Note: the PDK is modified. The flow below ran on ASAP7 with modified .lib files, in which the cells' delays, pin capacitances and power were randomly rescaled. The results are therefore not those of the original ASAP7. The other PDK files (.lef, .gds, wire RC) are unchanged.

==> config.mk <==
export PLATFORM = asap7
export DESIGN_NAME = instruction_fetch_unit
export DESIGN_NICKNAME = d
export VERILOG_FILES = /design/src/rtl/instruction_fetch_unit_pkg.sv /design/src/rtl/instruction_fetch_unit_fifo.sv /design/src/rtl/instruction_fetch_unit.sv
export SDC_FILE = /design/constraint.sdc
export NUM_CORES = 1
export LEC_CHECK = 0
export BC_NLDM_LIB_FILES = /design/modified/asap7sc7p5t_AO_RVT_FF_nldm_211120.lib /design/modified/asap7sc7p5t_INVBUF_RVT_FF_nldm_220122.lib /design/modified/asap7sc7p5t_OA_RVT_FF_nldm_211120.lib /design/modified/asap7sc7p5t_SIMPLE_RVT_FF_nldm_211120.lib /design/modified/asap7sc7p5t_SEQ_RVT_FF_nldm_220123.lib
export BUFFER_PORTS_ARGS = -buffer_cell BUFx4_ASAP7_75t_R
export CORE_ASPECT_RATIO = 1.75
export CORE_MARGIN = 1
export CORE_UTILIZATION = 35
export CORNER = BC
export CTS_CLUSTER_SIZE = 24
export DETAILED_ROUTE_END_ITERATION = 6
export GPL_TIMING_DRIVEN = 0
export SLEW_MARGIN = 40
export SYNTH_ARGS = -nofsm -noshare
export SYNTH_HDL_FRONTEND = slang
export SYNTH_SLANG_ARGS = --single-unit
==> constraint.sdc <==
# times in ps, capacitances in fF
create_clock -name clk -period 640 [get_ports clk]
set_input_delay 64 -clock clk [delete_from_list [all_inputs] [get_ports clk]]
set_output_delay 64 -clock clk [all_outputs]
set_load 1 [all_outputs]
==> src/rtl/instruction_fetch_unit_pkg.sv <==
// Shared definitions for the instruction fetch unit: reset PC, instruction size,
// FSM state encoding and the {pc, instruction} entry buffered between memory and execute.
package instruction_fetch_unit_pkg;

    localparam logic [31:0] IFU_RESET_PC = 32'h0000_0000;
    localparam logic [31:0] INSTR_BYTES  = 32'd4;

    typedef enum logic [0:0] {
        IFU_STATE_RUN   = 1'b0,
        IFU_STATE_ERROR = 1'b1
    } ifu_state_t;

    typedef struct packed {
        logic [31:0] pc;
        logic [31:0] instr;
    } fetch_entry_t;

    // Instructions are word sized, so any fetch target must be word aligned.
    function automatic logic is_aligned(input logic [31:0] addr);
        return addr[1:0] == 2'b00;
    endfunction

endpackage

==> src/rtl/instruction_fetch_unit_fifo.sv <==
// Registered-output synchronous FIFO of fetched {pc, instr} entries.
// The head is read straight from storage registers, so nothing in the write
// path reaches the outputs combinationally. Flush wins over a same-cycle push.
module fetch_fifo
    import instruction_fetch_unit_pkg::*;
#(
    parameter int DEPTH = 2
) (
    input  logic                   clk,
    input  logic                   rst,
    input  logic                   flush,
    input  logic                   push,
    input  logic                   pop,
    input  fetch_entry_t           push_data,
    output fetch_entry_t           head,
    output logic                   full,
    output logic                   empty,
    output logic [$clog2(DEPTH):0] count
);

    localparam int PW = $clog2(DEPTH);
    localparam int CW = PW + 1;

    fetch_entry_t  mem [DEPTH];
    logic [PW-1:0] rd_ptr;
    logic [PW-1:0] wr_ptr;
    logic [CW-1:0] cnt;
    logic          do_push;
    logic          do_pop;

    assign full    = (cnt == CW'(DEPTH));
    assign empty   = (cnt == '0);
    assign count   = cnt;
    assign head    = mem[rd_ptr];
    assign do_pop  = pop && !empty;
    assign do_push = push && (!full || do_pop);

    // Storage write; contents need no reset because count gates visibility.
    always_ff @(posedge clk) begin
        if (do_push && !flush) begin
            mem[wr_ptr] <= push_data;
        end
    end

    // Pointer and occupancy bookkeeping; reset and flush both empty the buffer.
    always_ff @(posedge clk) begin
        if (rst || flush) begin
            rd_ptr <= '0;
            wr_ptr <= '0;
            cnt    <= '0;
        end else begin
            if (do_push) begin
                wr_ptr <= wr_ptr + PW'(1);
            end
            if (do_pop) begin
                rd_ptr <= rd_ptr + PW'(1);
            end
            case ({do_push, do_pop})
                2'b10:   cnt <= cnt + CW'(1);
                2'b01:   cnt <= cnt - CW'(1);
                default: cnt <= cnt;
            endcase
        end
    end

endmodule

==> src/rtl/instruction_fetch_unit.sv <==
// Instruction fetch unit: issues word requests over req/gnt/rvalid, buffers
// returned words with their PC, and hands {instruction, pc, pc_next} to execute.
// Redirects flush the buffer and discard responses still in flight.
module instruction_fetch_unit
    import instruction_fetch_unit_pkg::*;
#(
    parameter logic [31:0] RESET_PC   = IFU_RESET_PC,
    parameter int          FIFO_DEPTH = 2
) (
    input  logic        clk,
    input  logic        rst,
    output logic        imem_req,
    output logic [31:0] imem_addr,
    input  logic        imem_gnt,
    input  logic        imem_rvalid,
    input  logic [31:0] imem_rdata,
    input  logic        redirect_valid,
    input  logic [31:0] redirect_target,
    output logic        out_valid,
    input  logic        out_ready,
    output logic [31:0] out_instruction,
    output logic [31:0] out_pc,
    output logic [31:0] out_pc_next,
    output logic        misaligned_error
);

    localparam int CW = $clog2(FIFO_DEPTH) + 1;
    localparam int SW = CW + 1;

    ifu_state_t    state;
    logic [31:0]   fetch_pc;
    logic [31:0]   resp_pc;
    logic [CW-1:0] outstanding;
    logic [CW-1:0] outstanding_next;
    logic [CW-1:0] discard;
    logic [CW-1:0] fifo_count;
    logic          credit_ok;
    logic          grant;
    logic          resp_seen;
    logic          redirect_aligned;
    logic          fifo_push;
    logic          fifo_pop;
    logic          fifo_full;
    logic          fifo_empty;
    fetch_entry_t  fifo_din;
    fetch_entry_t  fifo_head;

    // A request is only raised when every in-flight word already owns a buffer slot.
    assign credit_ok = ({1'b0, outstanding} + {1'b0, fifo_count}) < SW'(FIFO_DEPTH);
    assign imem_req  = !rst && (state == IFU_STATE_RUN) && credit_ok;
    assign imem_addr = fetch_pc;
    assign grant     = imem_req && imem_gnt;

    // Responses with nothing outstanding (e.g. straight after reset) are ignored.
    assign resp_seen        = imem_rvalid && (outstanding != '0);
    assign redirect_aligned = is_aligned(redirect_target);

    assign fifo_din.pc    = resp_pc;
    assign fifo_din.instr = imem_rdata;
    assign fifo_push      = resp_seen && !redirect_valid && (discard == '0)
                            && (!fifo_full || fifo_pop);
    assign fifo_pop       = out_valid && out_ready;

    assign out_valid       = (state == IFU_STATE_RUN) && !fifo_empty;
    assign out_instruction = out_valid ? fifo_head.instr : 32'd0;
    assign out_pc          = out_valid ? fifo_head.pc : 32'd0;
    assign out_pc_next     = out_valid ? (fifo_head.pc + INSTR_BYTES) : 32'd0;

    // Requests in flight after this cycle's grant and response are both counted.
    always_comb begin
        outstanding_next = outstanding;
        if (grant && !resp_seen) begin
            outstanding_next = outstanding + CW'(1);
        end else if (!grant && resp_seen) begin
            outstanding_next = outstanding - CW'(1);
        end
    end

    // Fetch control FSM: PC tracking, stale-response discard and the sticky misalignment flag.
    always_ff @(posedge clk) begin
        if (rst) begin
            state            <= IFU_STATE_RUN;
            fetch_pc         <= RESET_PC;
            resp_pc          <= RESET_PC;
            outstanding      <= '0;
            discard          <= '0;
            misaligned_error <= 1'b0;
        end else begin
            outstanding <= outstanding_next;
            if (redirect_valid) begin
                fetch_pc <= redirect_target;
                resp_pc  <= redirect_target;
                discard  <= outstanding_next;
                if (redirect_aligned) begin
                    state            <= IFU_STATE_RUN;
                    misaligned_error <= 1'b0;
                end else begin
                    state            <= IFU_STATE_ERROR;
                    misaligned_error <= 1'b1;
                end
            end else begin
                if (grant) begin
                    fetch_pc <= fetch_pc + INSTR_BYTES;
                end
                if (resp_seen) begin
                    if (discard != '0) begin
                        discard <= discard - CW'(1);
                    end else begin
                        resp_pc <= resp_pc + INSTR_BYTES;
                    end
                end
            end
        end
    end

    fetch_fifo #(
        .DEPTH(FIFO_DEPTH)
    ) u_fetch_fifo (
        .clk       (clk),
        .rst       (rst),
        .flush     (redirect_valid),
        .push      (fifo_push),
        .pop       (fifo_pop),
        .push_data (fifo_din),
        .head      (fifo_head),
        .full      (fifo_full),
        .empty     (fifo_empty),
        .count     (fifo_count)
    );

endmodule

==> asap7_excerpts/config.mk <==
# From asap7/config.mk (excerpt)
# The design's config.mk overrides what is set with ?=.
export DONT_USE_CELLS          = *x1p*_ASAP7* *xp*_ASAP7*
export DONT_USE_CELLS          += SDF* ICG*
export PLACE_DENSITY ?= 0.60
export MIN_ROUTING_LAYER       ?= M2
export MIN_CLK_ROUTING_LAYER   ?= M4
export MAX_ROUTING_LAYER       ?= M7
==> asap7_excerpts/tech.lef <==
# From asap7/lef/asap7_tech_1x_201209.lef (excerpt)
LAYER M2
  TYPE ROUTING ;
  DIRECTION HORIZONTAL ;
  WIDTH 0.018 ;
  PITCH 0.045 0.036 ;
END M2
LAYER M3
  TYPE ROUTING ;
  DIRECTION VERTICAL ;
  PITCH 0.036 ;
  WIDTH 0.018 ;
END M3
LAYER M4
  TYPE ROUTING ;
  DIRECTION HORIZONTAL ;
  PITCH 0.048 ;
  WIDTH 0.024 ;
END M4
LAYER M5
  TYPE ROUTING ;
  DIRECTION VERTICAL ;
  PITCH 0.048 ;
  WIDTH 0.024 ;
END M5
LAYER M6
  TYPE ROUTING ;
  DIRECTION HORIZONTAL ;
  PITCH 0.064 ;
  WIDTH 0.032 ;
END M6
LAYER M7
  TYPE ROUTING ;
  DIRECTION VERTICAL ;
  PITCH 0.064 ;
  WIDTH 0.032 ;
  TYPE ROUTING ;
  DIRECTION VERTICAL ;
END M7
# From asap7/lef/asap7sc7p5t_28_R_1x_220121a.lef (excerpt)
SITE asap7sc7p5t
  CLASS CORE ;
  SIZE 0.054 BY 0.270 ;
END asap7sc7p5t
==> asap7_excerpts/setRC.tcl <==
# From asap7/setRC.tcl (excerpt)
# kohm/um and fF/um, for estimates until the routed wires are extracted.
set_layer_rc -layer M2 -resistance 4.62311E-02 -capacitance 1.84542E-01
set_layer_rc -layer M3 -resistance 3.63251E-02 -capacitance 1.53955E-01
set_layer_rc -layer M4 -resistance 2.03083E-02 -capacitance 1.89434E-01
set_layer_rc -layer M5 -resistance 1.93005E-02 -capacitance 1.71593E-01
set_layer_rc -layer M6 -resistance 1.18619E-02 -capacitance 1.76146E-01
set_layer_rc -layer M7 -resistance 1.25311E-02 -capacitance 1.47030E-01
set_wire_rc -signal -resistance 3.23151E-02 -capacitance 1.73323E-01
set_wire_rc -clock -resistance 5.13971E-02 -capacitance 1.44549E-01
==> asap7_excerpts/modified/cells.lib <==
/* Modified .lib (not the original ASAP7 values) */
/* Excerpt of the modified library that the flow read. Cells: for some kinds of gate, the type with
   the most total area after synthesis of run 1. It also covers part of the worst setup path after
   layout of run 1. Some of that path's arcs have their delay table, with only the index points near
   the path's slews and loads. Where several tables fit an arc's edges, the slowest sets its delay;
   tables that set no delay on this path are left out. Further tables are examples, with their first
   few index points only. All files have the units and conditions of the first. Other cells,
   attributes and tables are omitted. */
/* /design/modified/asap7sc7p5t_AO_RVT_FF_nldm_211120.lib (modified) */
library (asap7sc7p5t_AO_RVT_FF_nldm_211120) {
  delay_model : table_lookup;
  capacitive_load_unit (1,ff);
  leakage_power_unit : "1pW";
  time_unit : "1ps";
  voltage_unit : "1V";
  nom_voltage : 0.77;
  lu_table_template (delay_template_7x7_x1) {
    variable_1 : input_net_transition;
    variable_2 : total_output_net_capacitance;
  }
  power_lut_template (power_template_7x7_x1) {
    variable_1 : input_transition_time;
    variable_2 : total_output_net_capacitance;
  }
  cell (AO21x1_ASAP7_75t_R) {
    area : 0.08748;
    leakage_power () {
      value : 68.0725;
    }
    pin (Y) {
      direction : output;
      function : "(A1 * A2) + (B)";
      timing () {
        related_pin : "A1";
        timing_sense : positive_unate;
        timing_type : combinational;
        cell_rise (delay_template_7x7_x1) {
          index_1 ("5, 10");
          index_2 ("0.72, 1.44, 2.88");
          values ( \
            "15.2588, 18.0737, 23.1157", \
            "16.3453, 19.1648, 24.2001" \
          );
        }
      }
      internal_power () {
        related_pin : "B";
        when : "(!A1 * !A2)";
        rise_power (power_template_7x7_x1) {
          index_1 ("5, 10, 20");
          index_2 ("0.72, 1.44, 2.88");
          values ( \
            "0.0896854, 0.0939046, 0.0975636", \
            "0.085379, 0.0888509, 0.0926381", \
            "0.0828576, 0.0860047, 0.0900043" \
          );
        }
      }
    }
    pin (A1) {
      direction : input;
      capacitance : 0.663409;
      rise_capacitance : 0.663409;
      fall_capacitance : 0.654409;
    }
    pin (A2) {
      direction : input;
      capacitance : 0.678565;
      rise_capacitance : 0.678565;
      fall_capacitance : 0.678381;
    }
    pin (B) {
      direction : input;
      capacitance : 0.678875;
      rise_capacitance : 0.670695;
      fall_capacitance : 0.678875;
    }
  }
}
/* /design/modified/asap7sc7p5t_INVBUF_RVT_FF_nldm_220122.lib (modified) */
library (asap7sc7p5t_INVBUF_RVT_FF_nldm_211120) {
  lu_table_template (delay_template_7x7_x1) {
    variable_1 : input_net_transition;
    variable_2 : total_output_net_capacitance;
  }
  cell (BUFx2_ASAP7_75t_R) {
    area : 0.0729;
    leakage_power () {
      value : 80.0203;
    }
    pin (Y) {
      direction : output;
      function : "A";
      timing () {
        related_pin : "A";
        timing_sense : positive_unate;
        timing_type : combinational;
        cell_rise (delay_template_7x7_x1) {
          index_1 ("10, 20, 40, 80");
          index_2 ("5.76, 11.52");
          values ( \
            "18.4991, 25.4042", \
            "20.9091, 27.8133", \
            "24.2887, 31.2588", \
            "28.7507, 35.6692" \
          );
        }
        cell_fall (delay_template_7x7_x1) {
          index_1 ("5, 10, 20");
          index_2 ("1.44, 2.88");
          values ( \
            "11.9216, 13.8889", \
            "13.3794, 15.3481", \
            "16.1612, 18.1377" \
          );
        }
      }
    }
    pin (A) {
      direction : input;
      capacitance : 0.507797;
      rise_capacitance : 0.507797;
      fall_capacitance : 0.507501;
    }
  }
  cell (BUFx4_ASAP7_75t_R) {
    area : 0.10206;
    pin (Y) {
      direction : output;
      function : "A";
      timing () {
        related_pin : "A";
        timing_sense : positive_unate;
        timing_type : combinational;
        cell_fall (delay_template_7x7_x1) {
          index_1 ("5, 10");
          index_2 ("2.88, 5.76, 11.52");
          values ( \
            "16.8631, 19.146, 22.9363", \
            "18.2031, 20.5279, 24.3318" \
          );
        }
      }
    }
    pin (A) {
      direction : input;
      capacitance : 0.51213;
      rise_capacitance : 0.51213;
      fall_capacitance : 0.51171;
    }
  }
  cell (INVx1_ASAP7_75t_R) {
    area : 0.04374;
    leakage_power () {
      value : 43.3795;
    }
    pin (Y) {
      direction : output;
      function : "!A";
      timing () {
        related_pin : "A";
        timing_sense : negative_unate;
        timing_type : combinational;
        cell_rise (delay_template_7x7_x1) {
          index_1 ("5, 10");
          index_2 ("0.72, 1.44, 2.88");
          values ( \
            "5.35398, 7.38976, 11.3761", \
            "6.87759, 9.12331, 13.0917" \
          );
        }
      }
    }
    pin (A) {
      direction : input;
      capacitance : 0.512787;
      rise_capacitance : 0.512759;
      fall_capacitance : 0.512787;
    }
  }
}
/* /design/modified/asap7sc7p5t_OA_RVT_FF_nldm_211120.lib (modified) */
library (asap7sc7p5t_OA_RVT_FF_nldm_211120) {
  lu_table_template (delay_template_7x7_x1) {
    variable_1 : input_net_transition;
    variable_2 : total_output_net_capacitance;
  }
  cell (OA211x2_ASAP7_75t_R) {
    area : 0.11664;
    pin (Y) {
      direction : output;
      function : "(A1 * B * C) + (A2 * B * C)";
      timing () {
        related_pin : "C";
        timing_sense : positive_unate;
        timing_type : combinational;
        when : "(A1 * A2 * B)";
        cell_fall (delay_template_7x7_x1) {
          index_1 ("10, 20");
          index_2 ("1.44, 2.88");
          values ( \
            "21.7897, 24.0071", \
            "24.283, 26.5042" \
          );
        }
      }
    }
    pin (A1) {
      direction : input;
      capacitance : 0.541166;
      rise_capacitance : 0.536639;
      fall_capacitance : 0.541166;
    }
    pin (A2) {
      direction : input;
      capacitance : 0.570419;
      rise_capacitance : 0.570067;
      fall_capacitance : 0.570419;
    }
    pin (B) {
      direction : input;
      capacitance : 0.437017;
      rise_capacitance : 0.437017;
      fall_capacitance : 0.430291;
    }
    pin (C) {
      direction : input;
      capacitance : 0.447261;
      rise_capacitance : 0.447261;
      fall_capacitance : 0.439142;
    }
  }
  cell (OA21x2_ASAP7_75t_R) {
    area : 0.10206;
    leakage_power () {
      value : 171.67;
    }
    pin (Y) {
      direction : output;
      function : "(A1 * B) + (A2 * B)";
    }
    pin (A1) {
      direction : input;
      capacitance : 0.618357;
      rise_capacitance : 0.61012;
      fall_capacitance : 0.618357;
    }
    pin (A2) {
      direction : input;
      capacitance : 0.64849;
      rise_capacitance : 0.64849;
      fall_capacitance : 0.648421;
    }
    pin (B) {
      direction : input;
      capacitance : 0.636321;
      rise_capacitance : 0.636321;
      fall_capacitance : 0.629252;
    }
  }
}
/* /design/modified/asap7sc7p5t_SIMPLE_RVT_FF_nldm_211120.lib (modified) */
library (asap7sc7p5t_SIMPLE_RVT_FF_nldm_250407) {
  lu_table_template (delay_template_7x7) {
    variable_1 : input_net_transition;
    variable_2 : total_output_net_capacitance;
  }
  power_lut_template (power_template_7x7) {
    variable_1 : input_transition_time;
    variable_2 : total_output_net_capacitance;
  }
  cell (AND2x2_ASAP7_75t_R) {
    area : 0.08748;
    cell_leakage_power : 86.82;
    leakage_power () {
      value : 86.82;
    }
    pin (Y) {
      direction : output;
      function : "(A * B)";
      timing () {
        related_pin : "A";
        timing_sense : positive_unate;
        timing_type : combinational;
        cell_rise (delay_template_7x7) {
          index_1 ("5, 10");
          index_2 ("1.44, 2.88");
          values ( \
            "14.3666, 16.8266", \
            "15.3255, 17.7832" \
          );
        }
      }
      internal_power () {
        related_pin : "B";
        rise_power (power_template_7x7) {
          index_1 ("5, 10");
          index_2 ("1.44, 2.88, 5.76");
          values ( \
            "0.606348, 0.626596, 0.646085", \
            "0.597179, 0.614878, 0.636339" \
          );
        }
      }
    }
    pin (A) {
      direction : input;
      capacitance : 0.469387;
      rise_capacitance : 0.469387;
      fall_capacitance : 0.460016;
    }
    pin (B) {
      direction : input;
      capacitance : 0.478919;
      rise_capacitance : 0.478195;
      fall_capacitance : 0.478919;
    }
  }
  cell (NAND2x1_ASAP7_75t_R) {
    area : 0.08748;
    cell_leakage_power : 89.818;
    leakage_power () {
      value : 89.818;
    }
    pin (Y) {
      direction : output;
      function : "(!A) + (!B)";
      timing () {
        related_pin : "B";
        timing_sense : negative_unate;
        timing_type : combinational;
        cell_fall (delay_template_7x7) {
          index_1 ("10, 20, 40, 80");
          index_2 ("0.72, 1.44");
          values ( \
            "7.39537, 9.57575", \
            "8.9565, 11.8508", \
            "10.7265, 14.6107", \
            "12.486, 17.5039" \
          );
        }
      }
    }
    pin (A) {
      direction : input;
      capacitance : 0.809235;
      rise_capacitance : 0.809235;
      fall_capacitance : 0.783983;
    }
    pin (B) {
      direction : input;
      capacitance : 0.810412;
      rise_capacitance : 0.809205;
      fall_capacitance : 0.810412;
    }
  }
  cell (NOR2x1_ASAP7_75t_R) {
    area : 0.08748;
    cell_leakage_power : 50.4602;
    leakage_power () {
      value : 50.4602;
    }
    pin (Y) {
      direction : output;
      function : "(!A * !B)";
      timing () {
        related_pin : "A";
        timing_sense : negative_unate;
        timing_type : combinational;
        cell_rise (delay_template_7x7) {
          index_1 ("5, 10, 20");
          index_2 ("0.72, 1.44, 2.88");
          values ( \
            "6.93307, 8.86336, 12.6387", \
            "8.1784, 10.1703, 13.9646", \
            "9.78279, 12.1577, 16.3737" \
          );
        }
      }
    }
    pin (A) {
      direction : input;
      capacitance : 1.07855;
      rise_capacitance : 1.04222;
      fall_capacitance : 1.07855;
    }
    pin (B) {
      direction : input;
      capacitance : 1.09315;
      rise_capacitance : 1.09315;
      fall_capacitance : 1.09121;
    }
  }
  cell (OR3x1_ASAP7_75t_R) {
    area : 0.08748;
    cell_leakage_power : 78.6312;
    leakage_power () {
      value : 78.6312;
    }
    pin (Y) {
      direction : output;
      function : "(A) + (B) + (C)";
      timing () {
        related_pin : "A";
        timing_sense : positive_unate;
        timing_type : combinational;
        cell_rise (delay_template_7x7) {
          index_1 ("5, 10");
          index_2 ("0.72, 1.44");
          values ( \
            "8.38785, 10.1355", \
            "9.56945, 11.3193" \
          );
        }
      }
    }
    pin (A) {
      direction : input;
      capacitance : 0.653695;
      rise_capacitance : 0.653695;
      fall_capacitance : 0.652467;
    }
    pin (B) {
      direction : input;
      capacitance : 0.613187;
      rise_capacitance : 0.60146;
      fall_capacitance : 0.613187;
    }
    pin (C) {
      direction : input;
      capacitance : 0.646268;
      rise_capacitance : 0.633163;
      fall_capacitance : 0.646268;
    }
  }
  cell (XNOR2x2_ASAP7_75t_R) {
    area : 0.16038;
    cell_leakage_power : 180.607;
    leakage_power () {
      value : 180.607;
    }
    pin (Y) {
      direction : output;
      function : "(A * B) + (!A * !B)";
      timing () {
        related_pin : "A";
        timing_sense : non_unate;
        timing_type : combinational;
        cell_rise (delay_template_7x7) {
          index_1 ("5, 10");
          index_2 ("1.44, 2.88, 5.76");
          values ( \
            "15.7588, 17.4821, 20.5759", \
            "16.6369, 18.3643, 21.455" \
          );
        }
      }
    }
    pin (A) {
      direction : input;
      capacitance : 1.03895;
      rise_capacitance : 1.0328;
      fall_capacitance : 1.03895;
    }
    pin (B) {
      direction : input;
      capacitance : 0.973766;
      rise_capacitance : 0.973766;
      fall_capacitance : 0.881488;
    }
  }
}
/* /design/modified/asap7sc7p5t_SEQ_RVT_FF_nldm_220123.lib (modified) */
library (asap7sc7p5t_SEQ_RVT_FF_nldm_220123) {
  lu_table_template (delay_template_7x7) {
    variable_1 : input_net_transition;
    variable_2 : total_output_net_capacitance;
  }
  power_lut_template (passive_power_template_7x1) {
    variable_1 : input_transition_time;
  }
  cell (DFFHQNx1_ASAP7_75t_R) {
    area : 0.2916;
    leakage_power () {
      value : 167.275;
    }
    pin (QN) {
      direction : output;
      function : "IQN";
      timing () {
        related_pin : "CLK";
        timing_sense : non_unate;
        timing_type : rising_edge;
        cell_rise (delay_template_7x7) {
          index_1 ("5, 10");
          index_2 ("1.44, 2.88, 5.76, 11.52");
          values ( \
            "37.8279, 43.3836, 52.6825, 68.96", \
            "39.3917, 44.9536, 54.2735, 70.5643" \
          );
        }
      }
    }
    pin (CLK) {
      direction : input;
      capacitance : 0.386287;
      rise_capacitance : 0.382912;
      fall_capacitance : 0.386287;
      internal_power () {
        when : "(!D * !QN)";
        fall_power (passive_power_template_7x1) {
          index_1 ("5, 10");
          values ( \
            "0.510957, 0.506832" \
          );
        }
      }
    }
    pin (D) {
      direction : input;
      capacitance : 0.459799;
      rise_capacitance : 0.459799;
      fall_capacitance : 0.458249;
    }
    ff (IQN,IQNN) {
      clocked_on : "CLK";
      next_state : "!D";
    }
  }
}
(results with the modified .lib)
# --- After elaboration in Yosys (flattened, before gate mapping) ---
# Memory sizes are Yosys's and may differ from the RTL's. A register that Yosys moved wholly into a read port is not among the register bits.
# Cells that the tools add are included.
word_totals:
  ff_bits: 73
  ramBits: 128
  memories: 1
  wordCells: 79
memory_table:
  columns: ["name", "words", "width", "read_ports", "rd_ports_with_merged_regs", "write_ports", "line", "rtl"]
  rows:
  - ["u_fetch_fifo.mem", 2, 64, 1, 1, 1, "instruction_fetch_unit_fifo.sv:24", "fetch_entry_t mem [DEPTH];"]
op_classes:
  n_reduce_logical: 34
  bitwise_logic: 1
  n_mux: 19
  eq_ne: 4
  add_sub_neg: 11
  order_cmp: 1
op_table:
  columns: ["operator", "count"]
  rows:
  - ["32-bit two-way mux", 8]
  - ["32-bit by 3-bit adder with 32-bit output (second input constant)", 3]
  - ["1-bit logical AND", 14]
  - ["2-bit nonzero test", 6]
  - ["2-bit two-way mux", 5]
  - ["1-bit zero test", 6]
  - ["2-bit zero test", 3]
  - ["2-bit by 1-bit subtractor with 2-bit output (second input constant)", 3]
  - ["1-bit two-way mux", 5]
  - ["2-bit by 1-bit adder with 2-bit output (second input constant)", 2]
  - ["2-bit equality test (second input constant)", 2]
  - ["2-bit case mux with 2 select lines", 1]
  - ["2-bit AND reduction", 2]
  - ["2-bit by 2-bit adder with 3-bit output", 1]
  - ["1-bit logical OR", 3]
  - ["3-bit by 2-bit < comparator with 1-bit output (second input constant)", 1]
  - ["1-bit adder (second input constant)", 2]
  - ["2-bit by 1-bit equality test with 1-bit output (second input constant)", 1]
  - ["2-bit != test (second input constant)", 1]
  - ["1-bit inverter", 1]

# --- Longest topological paths before layout ---
# Gate-level depths: netlist of run 1.
depth:
  ltp_word: 10
  ltp_mapped: 9

# --- Cells and area by module ---
# Synthesis of run 1 repeated with hierarchy kept, for this count alone.
unflattened:
  cells_unflattened: 1409
  area_unflattened_um2: 173.050
modules_own_cells:
  columns: ["mod", "n_inst", "cells_per_inst", "area_per_inst_um2"]
  rows:
  - ["fetch_fifo", 1, 666, 89.448]
  - ["instruction_fetch_unit", 1, 743, 83.602]

# --- Least setup slack after synthesis of run 1 ---
# Ideal clock, no wire load.
synth_timing:
  kind: "reg-to-output"
  startpoint: "register (tool-made name)"
  endpoint: "output port out_pc_next[29]"
  arrival_time_ps: 217.0
  path_buffers: 2
  setup_slack_ps: 359.0
  required_ps: 576.0
  stages_incl_launch_ff: 9
  path_cell_list: "DFFHQNx1 INVx1 AO21x1 OR5x1 BUFx2 OR3x1 BUFx2 OR4x1 NAND2x1"
synth_lines:
  columns: ["item", "line", "rtl"]
  rows:
  - ["end, declared", "instruction_fetch_unit.sv:23", "output logic [31:0] out_pc_next,"]

# --- Cells and area after synthesis of run 1, for the excerpt's cell types ---
synth_cells_by_type:
  columns: ["cell_type", "count", "area_um2"]
  rows:
  - ["DFFHQNx1", 200, 58.320]
  - ["AND2x2", 142, 12.422]
  - ["AO21x1", 109, 9.535]
  - ["NAND2x1", 105, 9.185]
  - ["NOR2x1", 88, 7.698]
  - ["BUFx2", 91, 6.634]
  - ["OA21x2", 55, 5.613]
  - ["OA211x2", 47, 5.482]
  - ["OR3x1", 60, 5.249]
  - ["XNOR2x2", 29, 4.651]
  - ["INVx1", 100, 4.374]
  - ["BUFx4", 1, 0.102]
  - ["types not in the excerpt (23)", 251, 29.554]
  - ["all cells", 1278, 158.820]

# --- Cell delays on the worst setup path of the routed design of run 1 ---
# Extracted parasitics: loads include the wires, and delays are computed at the effective capacitance, not at the whole load.
layout_launch:
  kind: "reg-to-output"
  launch_clock_arrival_ps: 49.6
layout_arcs:
  columns: ["cell_type", "arc", "edges", "wire_delay_in_ps", "in_slew_ps", "fanout", "load_fF", "cell_delay_ps", "t_out_ps"]
  rows:
  - ["DFFHQNx1", "CLK -> QN", "rise -> rise", 0.0, 8.4, 5, 3.39, 45.9, 95.5]
  - ["BUFx2", "A -> Y", "rise -> rise", 0.3, 30.0, 10, 9.49, 26.1, 121.9]
  - ["BUFx2", "A -> Y", "rise -> rise", 1.3, 30.1, 10, 8.74, 25.0, 148.2]
  - ["BUFx2", "A -> Y", "rise -> rise", 0.2, 28.1, 10, 9.26, 25.2, 173.6]
  - ["BUFx2", "A -> Y", "rise -> rise", 0.5, 29.6, 10, 9.99, 26.5, 200.6]
  - ["BUFx2", "A -> Y", "rise -> rise", 2.9, 32.4, 10, 10.35, 26.7, 230.2]
  - ["BUFx2", "A -> Y", "rise -> rise", 0.7, 33.1, 10, 9.77, 26.9, 257.8]
  - ["NAND2x1", "B -> Y", "rise -> fall", 1.5, 31.1, 1, 0.77, 10.2, 269.5]
  - ["OA211x2", "C -> Y", "fall -> fall", 0.1, 13.2, 2, 1.93, 23.2, 292.8]
  - ["BUFx2", "A -> Y", "fall -> fall", 0.4, 9.7, 1, 0.62, 12.2, 305.3]
  - ["BUFx4", "A -> Y", "fall -> fall", 0.1, 4.4, 1, 1.14, 15.3, 320.7]
layout_path_end:
  arrival_time_ps: 320.8
  required_ps: 576.0
  setup_slack_ps: 255.2

(results with the modified .lib)
==> impl_metrics.toml, run 1 <==
[outcome]
status = "finished clean"

[synth]
yosys.cell_count.top_type = "DFFHQNx1"
synth_area_sq_um = 159
ys_seq_area_share_pct = 36.7
syn_inst = 1278
ys_ff_latch = 200
synthTopCellsByCount = "DFFHQNx1 (200), AND2x2 (142), AO21x1 (109), NAND2x1 (105), INVx1 (100)"
synth_cell_types = 35
synthTopCellsByArea = "DFFHQNx1 (37%), AND2x2 (7.8%), AO21x1 (6.0%)"
ys.flop_type = "DFFHQNx1"
syn_nets = 1348
ys_warn_count = 1
syn_avg_cell_area_sq_um = 0.124
yosysTopAreaCellShare_pct = 36.7
synth_top_area_cell = "DFFHQNx1"
async_flop_share_pct = 0

[floorplan]
fp.dieH_um = 30.2
num_rows = 104
die_area_sq_um = 546
start_util_pct = 35.3
io-pin-count = 201
core_area_sq_um = 450
die_x_um = 18.1

[critical_path]
cp_slowest_stage_delay_ps = 46
crit_chain = "BUFx2 > BUFx2 > BUFx2 > BUFx2 > BUFx2 > BUFx2 > NAND2x1 > OA211x2 > BUFx2 > BUFx4"
path_class = "flop to primary output"
endpoint_kind = "primary output"
crit_family = "buffers and inverters"
crit_path_start_kind = "flop"
worst-path-max-fanout = 10
crit_buf_inv = 8
required_ps = 576
slowest_stage = "DFFHQNx1"
crit_top_cell = "BUFx2"
critPathArrivalTime_ps = 321
r2r-start = "outstanding[0]"

[pwr]
p_per_area_nw_per_um2 = 8300
p_leak_nw = 143
vdd_drop_max_mv = 3.87

[clocking]
clkTransAtPathRegs_ps = 11
root_buffer = "BUFx8"
cts.sinks = 200
ctsResizeCount = 0
clk_latency_ps = 52
cts_buffer_depth = 2
cts_hold_buf = 0
cts_tree = "built"
post-cts-setup-buffer-count = 0
cts_made_buffers = 17
h-tree-depth = 4

[detailed_routing]
wl_um = 4280
wl_per_cell_um = 2.50
route.detailed.drc = 0
vias = 11900
vias_per_cell = 6.96
firstDrtPassIters = 4
ant_nets = 0
drtIter0Drc = 128

[timing]
tns_ps = 0
timing.fmax_ghz = 2.60
setup_violations = 0
post-route-min-period_ps = 385
drv_slew = 0
postLayoutSetupSlackWorst_ps = 255
hold_violations = 0
fin_crit_sh_pct = 60.1
grt_setup_unrepaired = "no"
clock_skew_ps = 5.43
max_slew.worst_pin.slew_ps = 86.0
slew_headroom_pct = 73.1

[placed_design]
port_buffers = 197
dpl.cell_count = 1683
dpl.hpwl_um = 3450
pre_cts_slack_ps = 308
gp_congestion = 0.556

[layout]
n_antenna_cell = 0
fin_cells = 1714
drive_above_1_share_pct = 43.2
syn_to_final_growth_pct = 21.9
fin_nets = 1564

[global_routing]
grtUsageTotal_pct = 9.44
first_global_vias = 11200
grt_max_degree = 18
grt-ovfl-total = 0
grt_pass1_wl_um = 6360

[worst_hold_path]
min_path_type = "primary input to flop"
hold_start = "redirect_target[7]"

[run]
cap_violations = 0
==> stage by stage <==
stage / instance area, sq um / power [W] / hold slack, ps / util, %
after floorplan: 159 / 0.000915 / 36.7 / -
after global placement: 185 / 0.00100 / 37.7 / 41.1
after detailed placement: 185 / 0.00101 / 38.2 / 41.1
after CTS: 194 / 0.00162 / 28.3 / 43.0
after global routing: 194 / 0.00165 / 28.7 / 43.0
final: 194 / 0.00161 / 31.0 / 43.0
==> per-layer routing <==
| metal | routed length (um) | share of wire [%] | vias up | GRT usage, % |
|---|---|---|---|---|
| M1 | - | - | 4732 | - |
| M2 | 1570 | 37 | 6501 | 19.7 |
| M3 | 2260 | 53 | 621 | 21.1 |
| M4 | 344 | 8.0 | 82 | 2.46 |
| M5 | 105 | 2.5 | 0 | 2.13 |
| M6 | 0 | 0 | 0 | 0 |
| M7 | 0 | 0 | - | 0 |
==> kinds of logic after synthesis <==
family | share of synthesized area [%]
AO/OA/AOI/OAI | 23.0
XOR/XNOR | 4.54
AND/OR/NAND/NOR | 28.5
buffers and inverters | 7.23
flip-flops | 36.7
==> power by group <==
group          switching, W  internal [W]
Sequential        0.0000848      0.000453
Combinational      0.000194      0.000270
Clock              0.000170      0.000437
Total              0.000449       0.00116
==> registers in the layout, indices dropped and copies added (netlist names), named ones only <==
register / count
u_fetch_fifo.mem: 128
u_fetch_fifo.count: 2
discard: 2
u_fetch_fifo.wr_ptr: 1
outstanding: 2
state: 1
resp_pc: 31
imem_addr: 31
u_fetch_fifo.rd_ptr: 1
==> cell type report <==
type                            instances  area, sq um
Fill cell                            2310          257
Multi-Input combinational cell        883         89.0
Sequential cell                       200         58.3
Timing Repair Buffer                  197         20.1
Clock buffer                           24         7.55
Buffer                                 95         7.12
Tap cell                              208         6.07
Inverter                              100         4.37
Clock inverter                          7         1.09
==> tightest hold or removal path: cells and delay by family <==
family                 cells  cell delay [ps]
AND/OR/NAND/NOR            1               11
buffers and inverters      1               14
AO/OA/AOI/OAI              1                5
==> worst paths after layout <==
kind	slack, ps	cells after the start	endpoint
setup / recovery	255	10	out_pc_next[1]
hold / removal	31	3	imem_addr[7]
setup reg to reg	377	6	u_fetch_fifo.mem[0][39]
hold reg to reg	38	1	u_fetch_fifo.mem[0][59]
==> cells in the final DEF, fill, tap and decap left out, drive strengths merged <==
cell type  instances
BUF              316
DFFHQN           200
AND2             142
AO21             109
NAND2            105
INV              105
NOR2              88
OR3               68
AOI21             56
OA21              55
OA211             47
OR4               36
OAI21             33
XNOR2             29
OR2               23
AND3              18
XOR2              16
AO32              14
OR5               11
AO22               8
AND4               6
OAI22              5
OA31               3
AO221              3
AOI221             3
AOI211             2
CKINVDC            2
AND5               1
NOR3               1
NAND3              1
Power figures use the tool's default switching activity.
==> inputs of run 2 (changes only) <==
==> constraint.sdc (replaced) <==
# times in ps, capacitances in fF
create_clock -name clk -period 363 [get_ports clk]
set_input_delay 36.3 -clock clk [delete_from_list [all_inputs] [get_ports clk]]
set_output_delay 36.3 -clock clk [all_outputs]
set_load 1 [all_outputs]
(results with the modified .lib)
==> impl_metrics.toml, run 2 (synthesized netlist as in run 1, its figures left out) <==
[outcome]
status = "finished clean"

[floorplan]
die_x_um = 18.1
core_area_sq_um = 450
fp.dieH_um = 30.2
die_area_sq_um = 546
start_util_pct = 35.3
num_rows = 104
io-pin-count = 201

[timing]
tns_ps = 0
timing.fmax_ghz = 2.84
drv_slew = 0
grt_setup_unrepaired = "no"
post-route-min-period_ps = 353
hold_violations = 0
max_slew.worst_pin.slew_ps = 86.2
fin_crit_sh_pct = 97.1
clock_skew_ps = 5.37
setup_violations = 0
hold_ws_ps = 3.30
slew_headroom_pct = 73.1

[placed_design]
dpl.hpwl_um = 3450
port_buffers = 197
gp_congestion = 0.556
dpl.cell_count = 1683

[detailed_routing]
route.detailed.drc = 0
drtIter0Drc = 138
wl_um = 4280
firstDrtPassIters = 3
wl_per_cell_um = 2.50
vias_per_cell = 6.96
ant_nets = 0
vias = 11900

[critical_path]
path_class = "flop to primary output"
critPathArrivalTime_ps = 316
worst-path-max-fanout = 10
crit_path_start_kind = "flop"
cp_slowest_stage_delay_ps = 46
ff2ff_path_depth = 6
endpoint_kind = "primary output"
crit_chain = "BUFx2 > BUFx2 > BUFx2 > BUFx2 > BUFx2 > BUFx3 > NAND2x1 > OA211x2 > BUFx2 > BUFx4"
crit_top_cell = "BUFx2"
worst-r2r-setup-slack_ps = 100
r2r_end = "u_fetch_fifo.mem[0][39]"
slowest_stage = "DFFHQNx1"
r2r-start = "outstanding[0]"
required_ps = 327

[clocking]
h-tree-depth = 4
clk_latency_ps = 52
clkTransAtPathRegs_ps = 11
post-cts-setup-buffer-count = 0
root_buffer = "BUFx8"
cts_tree = "built"
cts_made_buffers = 17
cts_buffer_depth = 2
cts.sinks = 200

[layout]
drive_above_1_share_pct = 43.2
largest_reg_flops = 128
fin_cells = 1714
final_core_util_pct = 43.0
top_register = "u_fetch_fifo.mem"
mostFrequentLayoutCells = "DFFHQNx1 (200), BUFx4 (198), AND2x2 (142)"
syn_to_final_growth_pct = 21.9
fin_nets = 1564
final_common_cell = "DFFHQNx1"
n_antenna_cell = 0

[pwr]
vdd_drop_max_mv = 6.82
p_per_area_nw_per_um2 = 14600
p_leak_nw = 143
p_int_w = 0.00204
swShare_pct = 27.9
p_clk_share_pct = 37.7
pwr-share-comb_pct = 28.9
seqPwrFrac_pct = 33.4
power.switching_w = 0.000791

[global_routing]
grt-ovfl-total = 0
grt_max_degree = 18
grtUsageTotal_pct = 9.44
grt_pass1_wl_um = 6360
first_global_vias = 11200

[worst_hold_path]
hold-path-endpoint = "imem_addr[7]"
min_path_type = "primary input to flop"
whs_path_depth = 3
hold_start = "redirect_target[7]"

[run]
cap_violations = 0
run 2: per-stage QoR:
step | worst slack (ps) | area, sq um | power (W)
2_1_floorplan | 110 | 159 | 0.00161
3_3_place_gp | 60.1 | 185 | 0.00177
3_5_place_dp | 58.3 | 185 | 0.00178
4_1_cts | 3.07 | 194 | 0.00285
5_1_grt | 0.785 | 194 | 0.00292
6_report | 10.5 | 194 | 0.00284
run 2: metal layers:
| layer | up-vias | share of wire [%] | track usage [%] | wire (um) |
|---|---|---|---|---|
| M7 | - | 0 | 0 | 0 |
| M6 | 0 | 0 | 0 | 0 |
| M5 | 0 | 2.4 | 2.13 | 102 |
| M4 | 78 | 8.1 | 2.46 | 345 |
| M3 | 618 | 53 | 21.1 | 2270 |
| M2 | 6507 | 37 | 19.7 | 1570 |
| M1 | 4732 | - | - | - |
run 2: power groups by stage:
stage / sequential, W / combinational, W / clock, W
after global placement: 0.000960 / 0.000810 / 0
after floorplan: 0.000944 / 0.000669 / 0
after global routing: 0.000956 / 0.000857 / 0.00110
after CTS: 0.000948 / 0.000820 / 0.00108
final: 0.000948 / 0.000819 / 0.00107
after detailed placement: 0.000963 / 0.000817 / 0
run 2: critical path: cells and delay by family (launching register included):
family | cells | cell delay (ps)
buffers and inverters | 8 | 180
DFF | 1 | 46
AOI/OAI and AO/OA | 1 | 23
and+or+nand+nor | 1 | 9
run 2: worst max path at each step:
stage / from / end / slack, ps / cells past startpoint
detailed placement: flop / out_pc_next[1] / 58 / 10
finish: flop / out_pc_next[1] / 10 / 10
global placement: flop / out_pc_next[0] / 60 / 10
CTS: flop / out_pc_next[1] / 3 / 10
global route: flop / out_pc_next[0] / 0.8 / 10
floorplan: flop / out_pc_next[29] / 110 / 8
run 2: timing repair:
action,in CTS,in global routing
hold buffers,0,0
endpoints found under the setup margin,0,4
gates resized for setup,0,2
run 2: cell type report:
type	instances	area (sq um)
fill	2312	257
multi-input combinational	883	89.0
sequential	200	58.3
timing repair buffer	197	20.1
clock buffer	24	7.55
buffer	95	7.13
tap	208	6.07
inverter	100	4.37
clock inverter	7	1.09
==> inputs of run 3 (changes only) <==
--- a/config.mk
+++ b/config.mk
@@ -7,6 +7,8 @@
 export LEC_CHECK = 0
 export BC_NLDM_LIB_FILES = /design/modified/asap7sc7p5t_AO_RVT_FF_nldm_211120.lib /design/modified/asap7sc7p5t_INVBUF_RVT_FF_nldm_220122.lib /design/modified/asap7sc7p5t_OA_RVT_FF_nldm_211120.lib /design/modified/asap7sc7p5t_SIMPLE_RVT_FF_nldm_211120.lib /design/modified/asap7sc7p5t_SEQ_RVT_FF_nldm_220123.lib
 export BUFFER_PORTS_ARGS = -buffer_cell BUFx4_ASAP7_75t_R
+export CELL_PAD_IN_SITES_DETAIL_PLACEMENT = 1
+export CELL_PAD_IN_SITES_GLOBAL_PLACEMENT = 2
 export CORE_ASPECT_RATIO = 1.75
 export CORE_MARGIN = 1
 export CORE_UTILIZATION = 35
@@ -14,7 +16,11 @@
 export CTS_CLUSTER_SIZE = 24
 export DETAILED_ROUTE_END_ITERATION = 6
 export GPL_TIMING_DRIVEN = 0
+export PLACE_DENSITY_LB_ADDON = 0.1
+export SKIP_LAST_GASP = 1
 export SLEW_MARGIN = 40
 export SYNTH_ARGS = -nofsm -noshare
 export SYNTH_HDL_FRONTEND = slang
+export SYNTH_HIERARCHICAL = 1
+export SYNTH_MINIMUM_KEEP_SIZE = 0
 export SYNTH_SLANG_ARGS = --single-unit
(results with the modified .lib)
==> impl_metrics.toml, run 3 <==
[synth]
async_flop_share_pct = 0
synthTopCellsByArea = "DFFHQNx1 (34%), OA21x2 (8.4%), OR3x1 (6.3%)"
yosys.cell_count.top_type = "DFFHQNx1"
synthTopCellsByCount = "DFFHQNx1 (200), INVx1 (149), OA21x2 (142), OR3x1 (124), AND3x1 (107)"
syn_nets = 1479
synth_cell_types = 42
synth_area_sq_um = 173
yosysTopAreaCellShare_pct = 33.7
ys_ff_latch = 200
synth_top_area_cell = "DFFHQNx1"
ys_seq_area_share_pct = 33.7
ys_warn_count = 33
syn_inst = 1409
ys.flop_type = "DFFHQNx1"
syn_avg_cell_area_sq_um = 0.123

[clocking]
h-tree-depth = 4
clkTransAtPathRegs_ps = 11
clk_latency_ps = 53
cts_made_buffers = 17
cts_tree = "built"
cts_buffer_depth = 2
root_buffer = "BUFx8"
cts.sinks = 200

[timing]
hold_violations = 0
grt_setup_unrepaired = "no"
postLayoutSetupSlackWorst_ps = 13.2
timing.fmax_ghz = 2.86
drv_slew = 0
fin_crit_sh_pct = 96.4
slew_headroom_pct = 76.9
tns_ps = 0
post-route-min-period_ps = 350
max_slew.worst_pin.slew_ps = 73.9
setup_violations = 0
clock_skew_ps = 5.78

[layout]
regArea_sq_um = 58.3
n_antenna_cell = 0
syn_to_final_growth_pct = 19.7
largest_reg_flops = 128
fillerInstances = 3152
top_register = "u_fetch_fifo/mem"
mostFrequentLayoutCells = "DFFHQNx1 (200), BUFx4 (198), INVx1 (149)"
final_common_cell = "DFFHQNx1"
multi_input_area_sq_um = 97.2
fin_nets = 1698
drive_above_1_share_pct = 42.2
fin_cells = 1853

[placed_design]
port_buffers = 198
pre_cts_slack_ps = 21.5
dpl.hpwl_um = 4030
dpl.cell_count = 1823
gp_congestion = 0.579

[pwr]
vdd_drop_max_mv = 5.24
p_leak_nw = 153
p_per_area_nw_per_um2 = 13400

[critical_path]
crit_buf_inv = 4
ff2ff_path_depth = 9
crit_chain = "BUFx6f > BUFx4f > NAND2x1 > OA21x2 > AND5x2 > AND5x2 > BUFx6f > AND3x1 > XOR2x2 > AND2x2 > BUFx4"
endpoint_kind = "primary output"
required_ps = 327
path_class = "flop to primary output"
worstSetupPathDepth = 11
critPathArrivalTime_ps = 314
cp_slowest_stage_delay_ps = 40
slowest_stage = "DFFHQNx1"
crit_path_start_kind = "flop"
crit_family = "simple AND/OR/NAND/NOR gates"
worst-path-max-fanout = 10

[floorplan]
die_x_um = 18.8
die_area_sq_um = 591
io-pin-count = 201
num_rows = 108
start_util_pct = 35.5
core_area_sq_um = 488
fp.dieH_um = 31.4

[global_routing]
first_global_vias = 13100
grt_pass1_wl_um = 7460
grt-ovfl-total = 0
grtUsageTotal_pct = 10.3
grt_max_degree = 17

[detailed_routing]
drtIter0Drc = 188
firstDrtPassIters = 4
wl_per_cell_um = 2.72
vias = 13300
ant_nets = 0
vias_per_cell = 7.19
route.detailed.drc = 0
wl_um = 5030

[outcome]
status = "finished clean"

[worst_hold_path]
min_path_type = "primary input to flop"
whs_path_depth = 3

[run]
cap_violations = 0
==> run 3: stage by stage <==
stage	hold slack [ps]	power [W]	util [%]	area (sq um)
after floorplan	38.9	0.00174	-	173
after global placement	42.1	0.00188	40.9	200
after detailed placement	42.1	0.00190	40.9	200
after CTS	0.233	0.00279	42.4	207
after global routing	0.517	0.00287	42.4	207
final	2.82	0.00278	42.4	207
==> run 3: path summary, 6_finish.rpt <==
check / endpoint / start / slack, ps
hold / removal: imem_addr[5] / redirect_target[5] / 3
setup reg to reg: u_fetch_fifo/mem[1][12] / u_fetch_fifo/count[0] / 89
hold reg to reg: u_fetch_fifo/mem[1][35] / u_fetch_fifo/mem[1][35] / 43
setup / recovery: out_pc_next[22] / flop / 13
==> run 3: final cells by class <==
| type | instances | area share, % |
|---|---|---|
| Buffer | 116 | 5.57 |
| Clock buffer | 23 | 2.96 |
| Clock inverter | 5 | 0.211 |
| Inverter | 153 | 3.29 |
| Multi-Input combinational cell | 940 | 46.9 |
| Sequential cell | 200 | 28.2 |
| Tap cell | 216 | 3.04 |
| Timing Repair Buffer | 200 | 9.86 |
==> run 3: timing repair <==
item                                    4_1_cts  5_1_grt
endpoints found under the setup margin       16        6
gates resized for setup                      13        3
setup buffers                                 1        0
hold buffers                                  1        0
endpoints found under the hold margin         1        0
pin swaps                                     1        1
==> run 3: layer usage <==
layer | wire, um | track usage [%] | vias up
M1 | - | - | 5270
M2 | 1870 | 20.6 | 7482
M3 | 2770 | 24.1 | 493
M4 | 288 | 2.29 | 82
M5 | 95 | 2.05 | 0
M6 | 0 | 0 | 0
M7 | 0 | 0 | -
==> run 3: kinds of logic (layout without fill, tap and decap cells) <==
group / Yosys count / in the layout / synth area share (%)
xor gates and xnor gates: 47 / 47 / 4.36
buffers and inverters: 269 / 497 / 10.5
AOI/OAI and AO/OA: 374 / 374 / 23.8
and+or+nand+nor: 519 / 519 / 27.7
DFF: 200 / 200 / 33.7
==> run 3: report_power, final <==
part | total (W) | switching, W | leakage, nW | internal [W]
Combinational | 0.000942 | 0.000362 | 112 | 0.000579
Clock | 0.000891 | 0.000286 | 6.04 | 0.000605
Sequential | 0.000944 | 0.000145 | 35.3 | 0.000799
Total | 0.00278 | 0.000793 | 153 | 0.00198
==> run 3: worst register-to-register path: stages (launching register included) <==
cell and delay [ps]:
DFFHQNx1 53, AND2x2 24, INVx1 21, AND3x1 36, OA211x2 25, INVx3 11, OR3x1 25, NOR2x2 21
BUFx2 32, OA21x2 16
